$ cat src/rtl/wb_regfile_pkg.sv
// rtl/wb_regfile_pkg.sv - shared pipeline types for the write-back / register-file slice
// Contents: DATA_W, ADDR_W, REG_NUM, REG_ZERO, word_t, regidx_t
package wb_regfile_pkg;

    localparam int DATA_W   = 32;
    localparam int ADDR_W   = 5;
    localparam int REG_NUM  = 2 ** ADDR_W;
    localparam int REG_ZERO = 0;

    typedef logic [DATA_W-1:0] word_t;
    typedef logic [ADDR_W-1:0] regidx_t;

endpackage

$ cat src/rtl/wb_select.sv
// rtl/wb_select.sv - write-back word mux (ALU result vs. memory data)
// Ports:
//   mem_to_reg : 1 selects mem_data, 0 selects alu_data
//   alu_data   : ALU result from MEM/WB
//   mem_data   : memory read data from MEM/WB
//   wb_data    : selected write-back word
module wb_select
    import wb_regfile_pkg::*;
#(
    parameter int DATA_W = 32
) (
    input  logic              mem_to_reg,
    input  logic [DATA_W-1:0] alu_data,
    input  logic [DATA_W-1:0] mem_data,
    output logic [DATA_W-1:0] wb_data
);

    assign wb_data = mem_to_reg ? mem_data : alu_data;

endmodule

$ cat src/rtl/wb_regfile.sv
// rtl/wb_regfile.sv - MEM/WB write-back into a 2^ADDR_W x DATA_W register file with bypassed reads
// Ports:
//   clk_i, rst_i                  : clock, asynchronous active-low reset
//   RegWrite_i, MemtoReg_i        : MEM/WB write enable and write-back source select
//   mux0_i, mux1_i                : ALU result / memory data candidates
//   WriteBackPath_i               : destination register index
//   RSaddr_i/RSdata_o             : read port A
//   RTaddr_i/RTdata_o             : read port B
//   WBdata_o                      : selected write-back word (to forwarding unit)
//   WBcount_o                     : number of committed register writes (wraps)
module wb_regfile
    import wb_regfile_pkg::*;
#(
    parameter int DATA_W = 32,
    parameter int ADDR_W = 5
) (
    input  logic              clk_i,
    input  logic              rst_i,
    input  logic              RegWrite_i,
    input  logic              MemtoReg_i,
    input  logic [DATA_W-1:0] mux0_i,
    input  logic [DATA_W-1:0] mux1_i,
    input  logic [ADDR_W-1:0] WriteBackPath_i,
    input  logic [ADDR_W-1:0] RSaddr_i,
    input  logic [ADDR_W-1:0] RTaddr_i,
    output logic [DATA_W-1:0] RSdata_o,
    output logic [DATA_W-1:0] RTdata_o,
    output logic [DATA_W-1:0] WBdata_o,
    output logic [31:0]       WBcount_o
);

    localparam int NREG = 2 ** ADDR_W;
    localparam logic [ADDR_W-1:0] IDX_ZERO = ADDR_W'(REG_ZERO);

    // Register 0 has no storage; only indices 1..NREG-1 are real flops.
    logic [DATA_W-1:0] regs [1:NREG-1];
    logic [31:0]       wb_count;
    logic [DATA_W-1:0] wb_data;
    logic              we;

    wb_select #(
        .DATA_W (DATA_W)
    ) u_wb_select (
        .mem_to_reg (MemtoReg_i),
        .alu_data   (mux0_i),
        .mem_data   (mux1_i),
        .wb_data    (wb_data)
    );

    assign WBdata_o  = wb_data;
    assign WBcount_o = wb_count;
    assign we        = RegWrite_i && (WriteBackPath_i != IDX_ZERO);

    always_ff @(posedge clk_i or negedge rst_i) begin
        if (!rst_i) begin
            for (int i = 1; i < NREG; i++) begin
                regs[i] <= '0;
            end
            wb_count <= '0;
        end else if (we) begin
            regs[WriteBackPath_i] <= wb_data;
            wb_count              <= wb_count + 32'd1;
        end
    end

    // Write-first bypass; gated by rst_i so a write presented during reset
    // cannot leak onto the read ports while the array is held at zero.
    always_comb begin
        RSdata_o = '0;
        if (rst_i && (RSaddr_i != IDX_ZERO)) begin
            RSdata_o = (we && (RSaddr_i == WriteBackPath_i)) ? wb_data : regs[RSaddr_i];
        end
    end

    always_comb begin
        RTdata_o = '0;
        if (rst_i && (RTaddr_i != IDX_ZERO)) begin
            RTdata_o = (we && (RTaddr_i == WriteBackPath_i)) ? wb_data : regs[RTaddr_i];
        end
    end

endmodule

$ cat config.mk
export PLATFORM = asap7
export DESIGN_NAME = wb_regfile
export DESIGN_NICKNAME = d
export VERILOG_FILES = /design/src/rtl/wb_regfile_pkg.sv /design/src/rtl/wb_select.sv /design/src/rtl/wb_regfile.sv
export SDC_FILE = /design/constraint.sdc
export NUM_CORES = 2
export LEC_CHECK = 0
export ABC_AREA = 1
export BUFFER_PORTS_ARGS = -buffer_cell BUFx2_ASAP7_75t_R
export CAP_MARGIN = 40
export CORE_MARGIN = 1
export CORE_UTILIZATION = 56
export CORNER = WC
export CTS_CLUSTER_SIZE = 16
export DETAILED_ROUTE_END_ITERATION = 8
export PLACE_DENSITY = 0.71
export SLEW_MARGIN = 10
export SYNTH_ARGS = -nofsm -noshare
export SYNTH_HDL_FRONTEND = slang
export SYNTH_HIERARCHICAL = 1
export SYNTH_MINIMUM_KEEP_SIZE = 0
export SYNTH_SLANG_ARGS = --single-unit
export TNS_END_PERCENT = 20
$ cat constraint.sdc
# times in ps, capacitances in fF
create_clock -name clk_i -period 690 [get_ports clk_i]
set_input_delay 138 -clock clk_i [delete_from_list [all_inputs] [get_ports clk_i]]
set_output_delay 138 -clock clk_i [all_outputs]
set_load 0.5 [all_outputs]
$ cat asap7_excerpts/config.mk
# From asap7/config.mk (excerpt)
# The design's config.mk overrides what is set with ?=.
export DONT_USE_CELLS          = *x1p*_ASAP7* *xp*_ASAP7*
export DONT_USE_CELLS          += SDF* ICG*
export MIN_ROUTING_LAYER       ?= M2
export MIN_CLK_ROUTING_LAYER   ?= M4
export MAX_ROUTING_LAYER       ?= M7
$ cat asap7_excerpts/tech.lef
# From asap7/lef/asap7_tech_1x_201209.lef (excerpt)
LAYER M1
  TYPE ROUTING ;
  DIRECTION VERTICAL ;
  PITCH 0.036 ;
  WIDTH 0.018 ;
END M1
LAYER M2
  TYPE ROUTING ;
  DIRECTION HORIZONTAL ;
  WIDTH 0.018 ;
  PITCH 0.045 0.036 ;
END M2
LAYER M3
  TYPE ROUTING ;
  DIRECTION VERTICAL ;
  PITCH 0.036 ;
  WIDTH 0.018 ;
END M3
LAYER M4
  TYPE ROUTING ;
  DIRECTION HORIZONTAL ;
  PITCH 0.048 ;
  WIDTH 0.024 ;
END M4
LAYER M5
  TYPE ROUTING ;
  DIRECTION VERTICAL ;
  PITCH 0.048 ;
  WIDTH 0.024 ;
END M5
LAYER M6
  TYPE ROUTING ;
  DIRECTION HORIZONTAL ;
  PITCH 0.064 ;
  WIDTH 0.032 ;
END M6
LAYER M7
  TYPE ROUTING ;
  DIRECTION VERTICAL ;
  PITCH 0.064 ;
  WIDTH 0.032 ;
  TYPE ROUTING ;
  DIRECTION VERTICAL ;
END M7
# From asap7/lef/asap7sc7p5t_28_R_1x_220121a.lef (excerpt)
SITE asap7sc7p5t
  CLASS CORE ;
  SIZE 0.054 BY 0.270 ;
END asap7sc7p5t
$ cat asap7_excerpts/setRC.tcl
# From asap7/setRC.tcl (excerpt)
# Resistance in kohm and capacitance in fF, per um of wire. Final timing uses extracted values instead.
set_layer_rc -layer M2 -resistance 4.62311E-02 -capacitance 1.84542E-01
set_layer_rc -layer M3 -resistance 3.63251E-02 -capacitance 1.53955E-01
set_layer_rc -layer M4 -resistance 2.03083E-02 -capacitance 1.89434E-01
set_layer_rc -layer M5 -resistance 1.93005E-02 -capacitance 1.71593E-01
set_layer_rc -layer M6 -resistance 1.18619E-02 -capacitance 1.76146E-01
set_layer_rc -layer M7 -resistance 1.25311E-02 -capacitance 1.47030E-01
set_wire_rc -signal -resistance 3.23151E-02 -capacitance 1.73323E-01
set_wire_rc -clock -resistance 5.13971E-02 -capacitance 1.44549E-01
$ cat asap7_excerpts/cells.lib
/* An excerpt, not the whole library; the values are those that the flow read. Cells: for some kinds
   of gate, the type with the most instances after synthesis. Some cells of the worst setup path
   after layout are included. Delay tables are given for some arcs of that path, cut to the rows and
   columns near its slews and loads. Of an arc's conditions, only those that set its delay on the
   path are kept. All files have the units and conditions of the first. Other cells, attributes and
   tables are omitted. */
/* asap7/lib/NLDM/asap7sc7p5t_AO_RVT_SS_nldm_211120.lib.gz */
library (asap7sc7p5t_AO_RVT_SS_nldm_211120) {
  delay_model : table_lookup;
  capacitive_load_unit (1,ff);
  leakage_power_unit : "1pW";
  time_unit : "1ps";
  voltage_unit : "1V";
  nom_temperature : 100;
  nom_voltage : 0.63;
  operating_conditions (PVT_0P63V_100C) {
    process : 1;
    temperature : 100;
    voltage : 0.63;
  }
  lu_table_template (delay_template_7x7_x1) {
    variable_1 : input_net_transition;
    variable_2 : total_output_net_capacitance;
  }
  cell (AO21x1_ASAP7_75t_R) {
    area : 0.08748;
    leakage_power () {
      value : 1595.57;
    }
    pin (Y) {
      direction : output;
      function : "(A1 * A2) + (B)";
      max_capacitance : 46.08;
      timing () {
        related_pin : "B";
        timing_sense : positive_unate;
        timing_type : combinational;
        when : "(!A1 * A2)";
        cell_rise (delay_template_7x7_x1) {
          index_1 ("20, 40");
          index_2 ("0.72, 1.44, 2.88");
          values ( \
            "25.0036, 29.9268, 39.3891", \
            "30.6768, 35.6699, 45.143" \
          );
        }
      }
    }
    pin (A1) {
      direction : input;
      capacitance : 0.514506;
    }
    pin (A2) {
      direction : input;
      capacitance : 0.528252;
    }
    pin (B) {
      direction : input;
      capacitance : 0.529141;
    }
  }
  cell (AOI211x1_ASAP7_75t_R) {
    area : 0.17496;
    pin (Y) {
      direction : output;
      function : "(!A1 * !B * !C) + (!A2 * !B * !C)";
      max_capacitance : 46.08;
      timing () {
        related_pin : "A1";
        timing_sense : negative_unate;
        timing_type : combinational;
        cell_fall (delay_template_7x7_x1) {
          index_1 ("20, 40");
          index_2 ("0.72, 1.44");
          values ( \
            "23.917, 30.4087", \
            "29.0513, 35.7462" \
          );
        }
      }
    }
    pin (A1) {
      direction : input;
      capacitance : 0.760731;
    }
    pin (A2) {
      direction : input;
      capacitance : 0.842862;
    }
    pin (B) {
      direction : input;
      capacitance : 0.820116;
    }
    pin (C) {
      direction : input;
      capacitance : 0.904409;
    }
  }
  cell (AOI21x1_ASAP7_75t_R) {
    area : 0.11664;
    pin (Y) {
      direction : output;
      function : "(!A1 * !B) + (!A2 * !B)";
      max_capacitance : 23.04;
      timing () {
        related_pin : "A2";
        timing_sense : negative_unate;
        timing_type : combinational;
        cell_rise (delay_template_7x7_x1) {
          index_1 ("20, 40");
          index_2 ("1.44, 2.88, 5.76");
          values ( \
            "23.4439, 32.6812, 50.951", \
            "28.1972, 37.7186, 55.9967" \
          );
        }
        cell_fall (delay_template_7x7_x1) {
          index_1 ("40, 80");
          index_2 ("0.72, 1.44, 2.88");
          values ( \
            "18.6395, 22.541, 29.6529", \
            "24.4208, 29.4276, 37.9724" \
          );
        }
      }
    }
    pin (A1) {
      direction : input;
      capacitance : 1.02945;
    }
    pin (A2) {
      direction : input;
      capacitance : 0.885352;
    }
    pin (B) {
      direction : input;
      capacitance : 1.06635;
    }
  }
}
/* asap7/lib/NLDM/asap7sc7p5t_INVBUF_RVT_SS_nldm_220122.lib.gz */
library (asap7sc7p5t_INVBUF_RVT_SS_nldm_211120) {
  lu_table_template (delay_template_7x7_x1) {
    variable_1 : input_net_transition;
    variable_2 : total_output_net_capacitance;
  }
  cell (BUFx10_ASAP7_75t_R) {
    area : 0.20412;
    pin (Y) {
      direction : output;
      function : "A";
      max_capacitance : 368.64;
      timing () {
        related_pin : "A";
        timing_sense : positive_unate;
        timing_type : combinational;
        cell_fall (delay_template_7x7_x1) {
          index_1 ("5, 10, 20, 40, 80");
          index_2 ("11.52, 23.04, 46.08");
          values ( \
            "36.8592, 44.1541, 56.7134", \
            "38.5635, 45.8625, 58.4342", \
            "42.1007, 49.3961, 61.9774", \
            "49.647, 57.0122, 69.4971", \
            "62.5865, 70.0103, 82.6029" \
          );
        }
      }
    }
    pin (A) {
      direction : input;
      capacitance : 1.12356;
    }
  }
}
/* asap7/lib/NLDM/asap7sc7p5t_OA_RVT_SS_nldm_211120.lib.gz */
library (asap7sc7p5t_OA_RVT_SS_nldm_211120) {
  lu_table_template (delay_template_7x7_x1) {
    variable_1 : input_net_transition;
    variable_2 : total_output_net_capacitance;
  }
  cell (OAI21x1_ASAP7_75t_R) {
    area : 0.11664;
    pin (Y) {
      direction : output;
      function : "(!A1 * !A2) + (!B)";
      max_capacitance : 46.08;
      timing () {
        related_pin : "A1";
        timing_sense : negative_unate;
        timing_type : combinational;
        cell_rise (delay_template_7x7_x1) {
          index_1 ("40, 80");
          index_2 ("0.72, 1.44, 2.88");
          values ( \
            "24.8917, 30.4295, 39.6214", \
            "31.8561, 39.0261, 51.4414" \
          );
        }
      }
    }
    pin (A1) {
      direction : input;
      capacitance : 1.02824;
    }
    pin (A2) {
      direction : input;
      capacitance : 0.874367;
    }
    pin (B) {
      direction : input;
      capacitance : 1.16756;
    }
  }
}
/* asap7/lib/NLDM/asap7sc7p5t_SEQ_RVT_SS_nldm_220123.lib */
library (asap7sc7p5t_SEQ_RVT_SS_nldm_220123) {
  cell (DFFASRHQNx1_ASAP7_75t_R) {
    area : 0.37908;
    leakage_power () {
      value : 4004.39;
    }
    pin (QN) {
      direction : output;
      function : "IQN";
      max_capacitance : 46.08;
    }
    pin (CLK) {
      direction : input;
      capacitance : 0.433982;
    }
    pin (D) {
      direction : input;
      capacitance : 0.527811;
    }
    pin (RESETN) {
      direction : input;
      capacitance : 0.704025;
    }
    pin (SETN) {
      direction : input;
      capacitance : 1.02641;
    }
    ff (IQN,IQNN) {
      clear : "!SETN";
      clocked_on : "CLK";
      next_state : "!D";
      preset : "!RESETN";
    }
  }
}
/* asap7/lib/NLDM/asap7sc7p5t_SIMPLE_RVT_SS_nldm_211120.lib.gz */
library (asap7sc7p5t_SIMPLE_RVT_SS_nldm_211120) {
  lu_table_template (delay_template_7x7_x1) {
    variable_1 : input_net_transition;
    variable_2 : total_output_net_capacitance;
  }
  cell (NOR2x1_ASAP7_75t_R) {
    area : 0.08748;
    leakage_power () {
      value : 1352.53;
    }
    pin (Y) {
      direction : output;
      function : "(!A * !B)";
      max_capacitance : 46.08;
      timing () {
        related_pin : "B";
        timing_sense : negative_unate;
        timing_type : combinational;
        cell_rise (delay_template_7x7_x1) {
          index_1 ("20, 40");
          index_2 ("0.72, 1.44");
          values ( \
            "16.5138, 21.2471", \
            "20.4932, 26.8619" \
          );
        }
      }
    }
    pin (A) {
      direction : input;
      capacitance : 0.940205;
    }
    pin (B) {
      direction : input;
      capacitance : 0.955654;
    }
  }
}
# Cells and area after synthesis, for the excerpt's cell types
# cell n area_um2
set synth_cell_usage {}
lappend synth_cell_usage {NOR2x1 1277 111.712}
lappend synth_cell_usage {AO21x1 1199 104.889}
lappend synth_cell_usage {DFFASRHQNx1 1024 388.178}
lappend synth_cell_usage {AOI21x1 698 81.415}
lappend synth_cell_usage {OAI21x1 622 72.550}
lappend synth_cell_usage {AOI211x1 10 1.750}
lappend synth_cell_usage {{other types (29)} 3315 276.685}
lappend synth_cell_usage {{all cells} 8145 1037.177}

# Worst setup path after layout, arc by arc
# Extracted parasitics: loads include the wires, and delays are computed at the effective capacitance, not at the whole load.
dict set report layout_launch {
  path_kind {input -> output}
  port_arrival_ps 138.0
}
# cell arc edges wire_delay_in_ps in_slew_ps load_fF arc_delay_ps
set layout_arcs {}
lappend layout_arcs {BUFx10 {A to Y} {fall to fall} 0.4 1.2 20.21 35.8}
lappend layout_arcs {BUFx10 {A to Y} {fall to fall} 11.1 51.3 42.52 55.6}
lappend layout_arcs {BUFx6f {A to Y} {fall to fall} 31.1 115.3 10.76 60.5}
lappend layout_arcs {NOR2x1 {B to Y} {fall to rise} 0.8 30.3 0.69 18.3}
lappend layout_arcs {AO21x1 {B to Y} {rise to rise} 0.1 22.8 0.89 27.0}
lappend layout_arcs {AOI211x1 {A1 to Y} {rise to fall} 0.1 20.1 1.12 27.5}
lappend layout_arcs {OAI21x1 {A1 to Y} {fall to rise} 0.1 48.9 2.19 37.4}
lappend layout_arcs {AOI21x1 {A2 to Y} {rise to fall} 0.4 56.9 0.92 22.3}
lappend layout_arcs {AOI21x1 {A2 to Y} {fall to rise} 0.0 23.7 4.92 45.5}
lappend layout_arcs {BUFx3 {A to Y} {rise to rise} 2.9 83.1 0.70 42.0}
dict set report layout_path_end {
  arrival_time_ps 556.8
  t_required_ps 552.0
  slack_ps -4.8
}

==> results.md <==
* Sw frac at roughly 33%
* CORE AREA at 1850 um2
* Slew Viols, Final at 0
* First-pass GRT wire length at 45.9 mm
* Vias in the first global route at 70800
* Total die area at 2030 um2
* Critical path startpoint category: primary input
* Filler cells at between 9000 and 10000
* HPWL Detailed at 21.8 mm
* Total GRT Usage at 18.5%
* Adder-cell share of the synthesized area at 0%
* Combinational power share at between 30% and 40%
* Antenna Nets Post-Route at 0
* Chip height at 45.0 um
* Status: finished with violations
* Peak supply drop at 3.37 mV
* Max-cap violations at 0
* Drt total wl at ~32 mm
* H-tree depth at 3
* Gr ovfl total at 0
* Mapped Avg Cell Area at 0.127 um2
* Final WS setup at -4.84 ps
* Flops & latches, synth at 1024
* Reg power frac at approximately two fifths
* Area taken by multi-input logic gates at 564 um2
* Req. time, crit path at 552 ps
* Critical Path Sink: RSdata_o[0]
* Simple-gate share of the synthesized area at around 22%
* Reg2reg path depth at 7
* CTS tree: built
* R2r endpoint: WBcount_o[24]
* Crit end category: output port
* Cell area after synthesis at 1040 um2
* Worst-path fanout max at 34
* Yosys warns at 33
* Worst Path Arrival at 557 ps
* Hold WC Path Type: primary input to asynchronous set/reset pin
* # DRC at 0
* Pwr Total at 4.51 mW
* Reg2reg start: WBcount_o[0]
* Sw power at 1.51 mW
* Ant diodes at 0
* Failing checks: negative setup slack
* Port bufs at between 200 and 250
* Routed WL per cell at 3.32 um
* Ports at 211
* Compound-gate portion of the synthesized area at 31.7%
* Post-Route Setup TNS at -12.6 ps
* Syn Inst Count at 8145
* Initial Utilization at 56.2%
* PwrDens at 3890 nW/um2
* Area growth syn-to-layout at 11.8%
* RSZ-0062 raised after global routing: true
* Crit path from: RSaddr_i[0]
* Post-synthesis sequential area ratio at a little under two fifths
* Final hold vios at 0
* Max Clock Skew at 6.96 ps
* Share of cells above drive strength 1 at 17.9%
* Pint at 2.99 mW
* Die width at 45.0 um
* Clk slew on worst S/H paths at 20 ps
* Leakage at 11400 nW
* # nets final at 9405
* Tcrit/Tclk final at 101%
* Clock sinks at 1024
* GP Congestion at about 0.62
* XOR/XNOR share of the synthesized area at less than 1%
* Via/cell ratio at 8.54
* Tmin final at about 700 ps
* Sequential cell area at 388 um2
* Clock power share at 30.4%
* Pin count of the biggest net entering global routing at 87
* Relative slew margins at between 10% and 20%
* Cell Rows at 159
* Place WS at -16.0 ps
* Netlist cell types at 35
* CTS Buf Count at 74
* Worst skew pair latency at 135 ps
* Via count at approximately 83000
* Worst reg-to-reg setup slack at approximately 260 ps
* Clock root cell: BUFx16f
* Largest family of logic cells by synthesized area: compound AO/OA/AOI/OAI gates
* Starting DRT DRC Count at 1926
* Max Root-Sink Buffers at 3
* Drt first pass iters at 5
* Slew at the pin with the worst max-slew slack at 288 ps
* Fmax achieved at 1.44 GHz
* Type of the worst setup path: primary input to output port
* Final Setup Violations at 5
[layer usage]
| layer | GRT usage, % | wire length, um |
|---|---|---|
| M2 | 44.0 | 9600 |
| M4 | 6.94 | 6470 |
| M3 | 37.3 | 15500 |
| M5 | 2.80 | 713 |
| M6 | 0 | 9 |
| M7 | 0 | 2 |
[Yosys cell counts]
library cell	instances	area, um2
NAND2x2	60	8.75
DFFASRHQNx1	1024	388
OR2x2	1	0.0875
OA21x2	519	53.0
AND3x1	153	13.4
INVx2	4	0.233
BUFx5	8	0.933
OR3x1	35	3.06
OAI21x1	622	72.6
BUFx12f	4	1.05
NOR3x2	1	0.292
BUFx3	35	3.06
INVx1	703	30.7
XNOR2x2	8	1.28
BUFx4	14	1.43
AND2x2	79	6.91
NOR2x1	1277	112
AOI22x1	26	3.79
XOR2x2	29	4.65
AND3x2	1	0.102
BUFx2	663	48.3
TIEHIx1	1	0.0437
NAND2x1	776	67.9
AO21x1	1199	105
NOR3x1	12	1.92
AO22x1	12	1.57
OA211x2	32	3.73
NAND3x1	73	11.7
AOI21x1	698	81.4
INVx11	1	0.190
AOI211x1	10	1.75
OAI22x1	41	5.98
OR4x1	19	1.94
AND4x1	2	0.204
BUFx6f	3	0.437
[cell type report]
class / instances / share of cell area (%)
clock inverters: 3 / 0.0415
clock buffers: 79 / 2.83
tie cells: 1024 / 3.86
multi-input cells: 5685 / 48.6
well taps: 398 / 1.00
flip-flops and latches: 1024 / 33.5
inverters: 708 / 2.77
repair buffers: 805 / 7.38
[state kept, by name, indices dropped and copies added (netlist names)]
signal     flops
regs         992
WBcount_o     32
[cell usage in the layout (no fill, tap or decap), types with 16 or more instances in the layout]
cell	n
AND2x2	77
AND3x1	153
AO21x1	1198
AOI21x1	698
AOI22x1	26
BUFx12f	34
BUFx2	389
BUFx24	68
BUFx3	107
BUFx4f	18
BUFx5	45
BUFx6f	199
DFFASRHQNx1	1024
INVx1	679
INVx2	16
NAND2x1	771
NAND2x2	65
NAND3x1	72
NOR2x1	1264
OA211x2	32
OA21x2	519
OAI21x1	622
OAI22x1	41
OR3x1	35
OR4x1	19
TIEHIx1	1024
XOR2x2	29
[worst min-delay path by stage]
stage / end / slack (ps) / cells after the start
floorplan: regs[960] / 102 / 2
global placement: regs[768] / 105 / 2
detailed placement: regs[960] / 106 / 2
CTS: regs[639] / 17 / 2
global route: regs[639] / 20 / 2
finish: regs[639] / 30 / 2
[worst max-delay path, stage by stage]
cell      delay (ps)
BUFx10            36
BUFx10            56
BUFx6f            61
NOR2x1            18
AO21x1            27
AOI211x1          27
OAI21x1           37
AOI21x1           22
AOI21x1           46
BUFx3             42
[cells by family (layout without fill, tap and decap cells)]
group                  count (synthesis)  in the layout
AO/OA/AOI/OAI                       3159           3159
XOR/XNOR                              37             37
buffers and inverters               1435           1595
flip-flops                          1024           1024
other                                  1           1024
AND/OR/NAND/NOR                     2489           2489
[through the flow]
step	util [%]	area [um2]	cells	hold slack, ps
floorplan	-	1080	9168	102
global placement	60.4	1110	9597	105
detailed placement	60.4	1110	9597	106
CTS	62.2	1150	9681	16.6
global route	62.8	1160	9726	20.3
finish	62.8	1160	9726	30.4
[power groups by stage]
stage          registers (mW)  clock network (mW)  logic [mW]
2_1_floorplan            1.74                   0        1.12
3_3_place_gp             1.77                   0        1.32
3_5_place_dp             1.78                   0        1.34
4_1_cts                  1.76                1.36        1.34
5_1_grt                  1.78                1.41        1.43
6_report                 1.76                1.37        1.38
[what timing repair did]
action | 4_1_cts | 5_1_grt
resized for setup | 12 | 163
gates cloned | 0 | 5
endpoints found under the hold margin | 2 | 0
setup buffers | 2 | 40
hold buffers | 1 | 0
endpoints found under the setup margin | 27 | 40
pin swaps | 1 | 48
No activity file was read; power rests on OpenSTA's default activity.
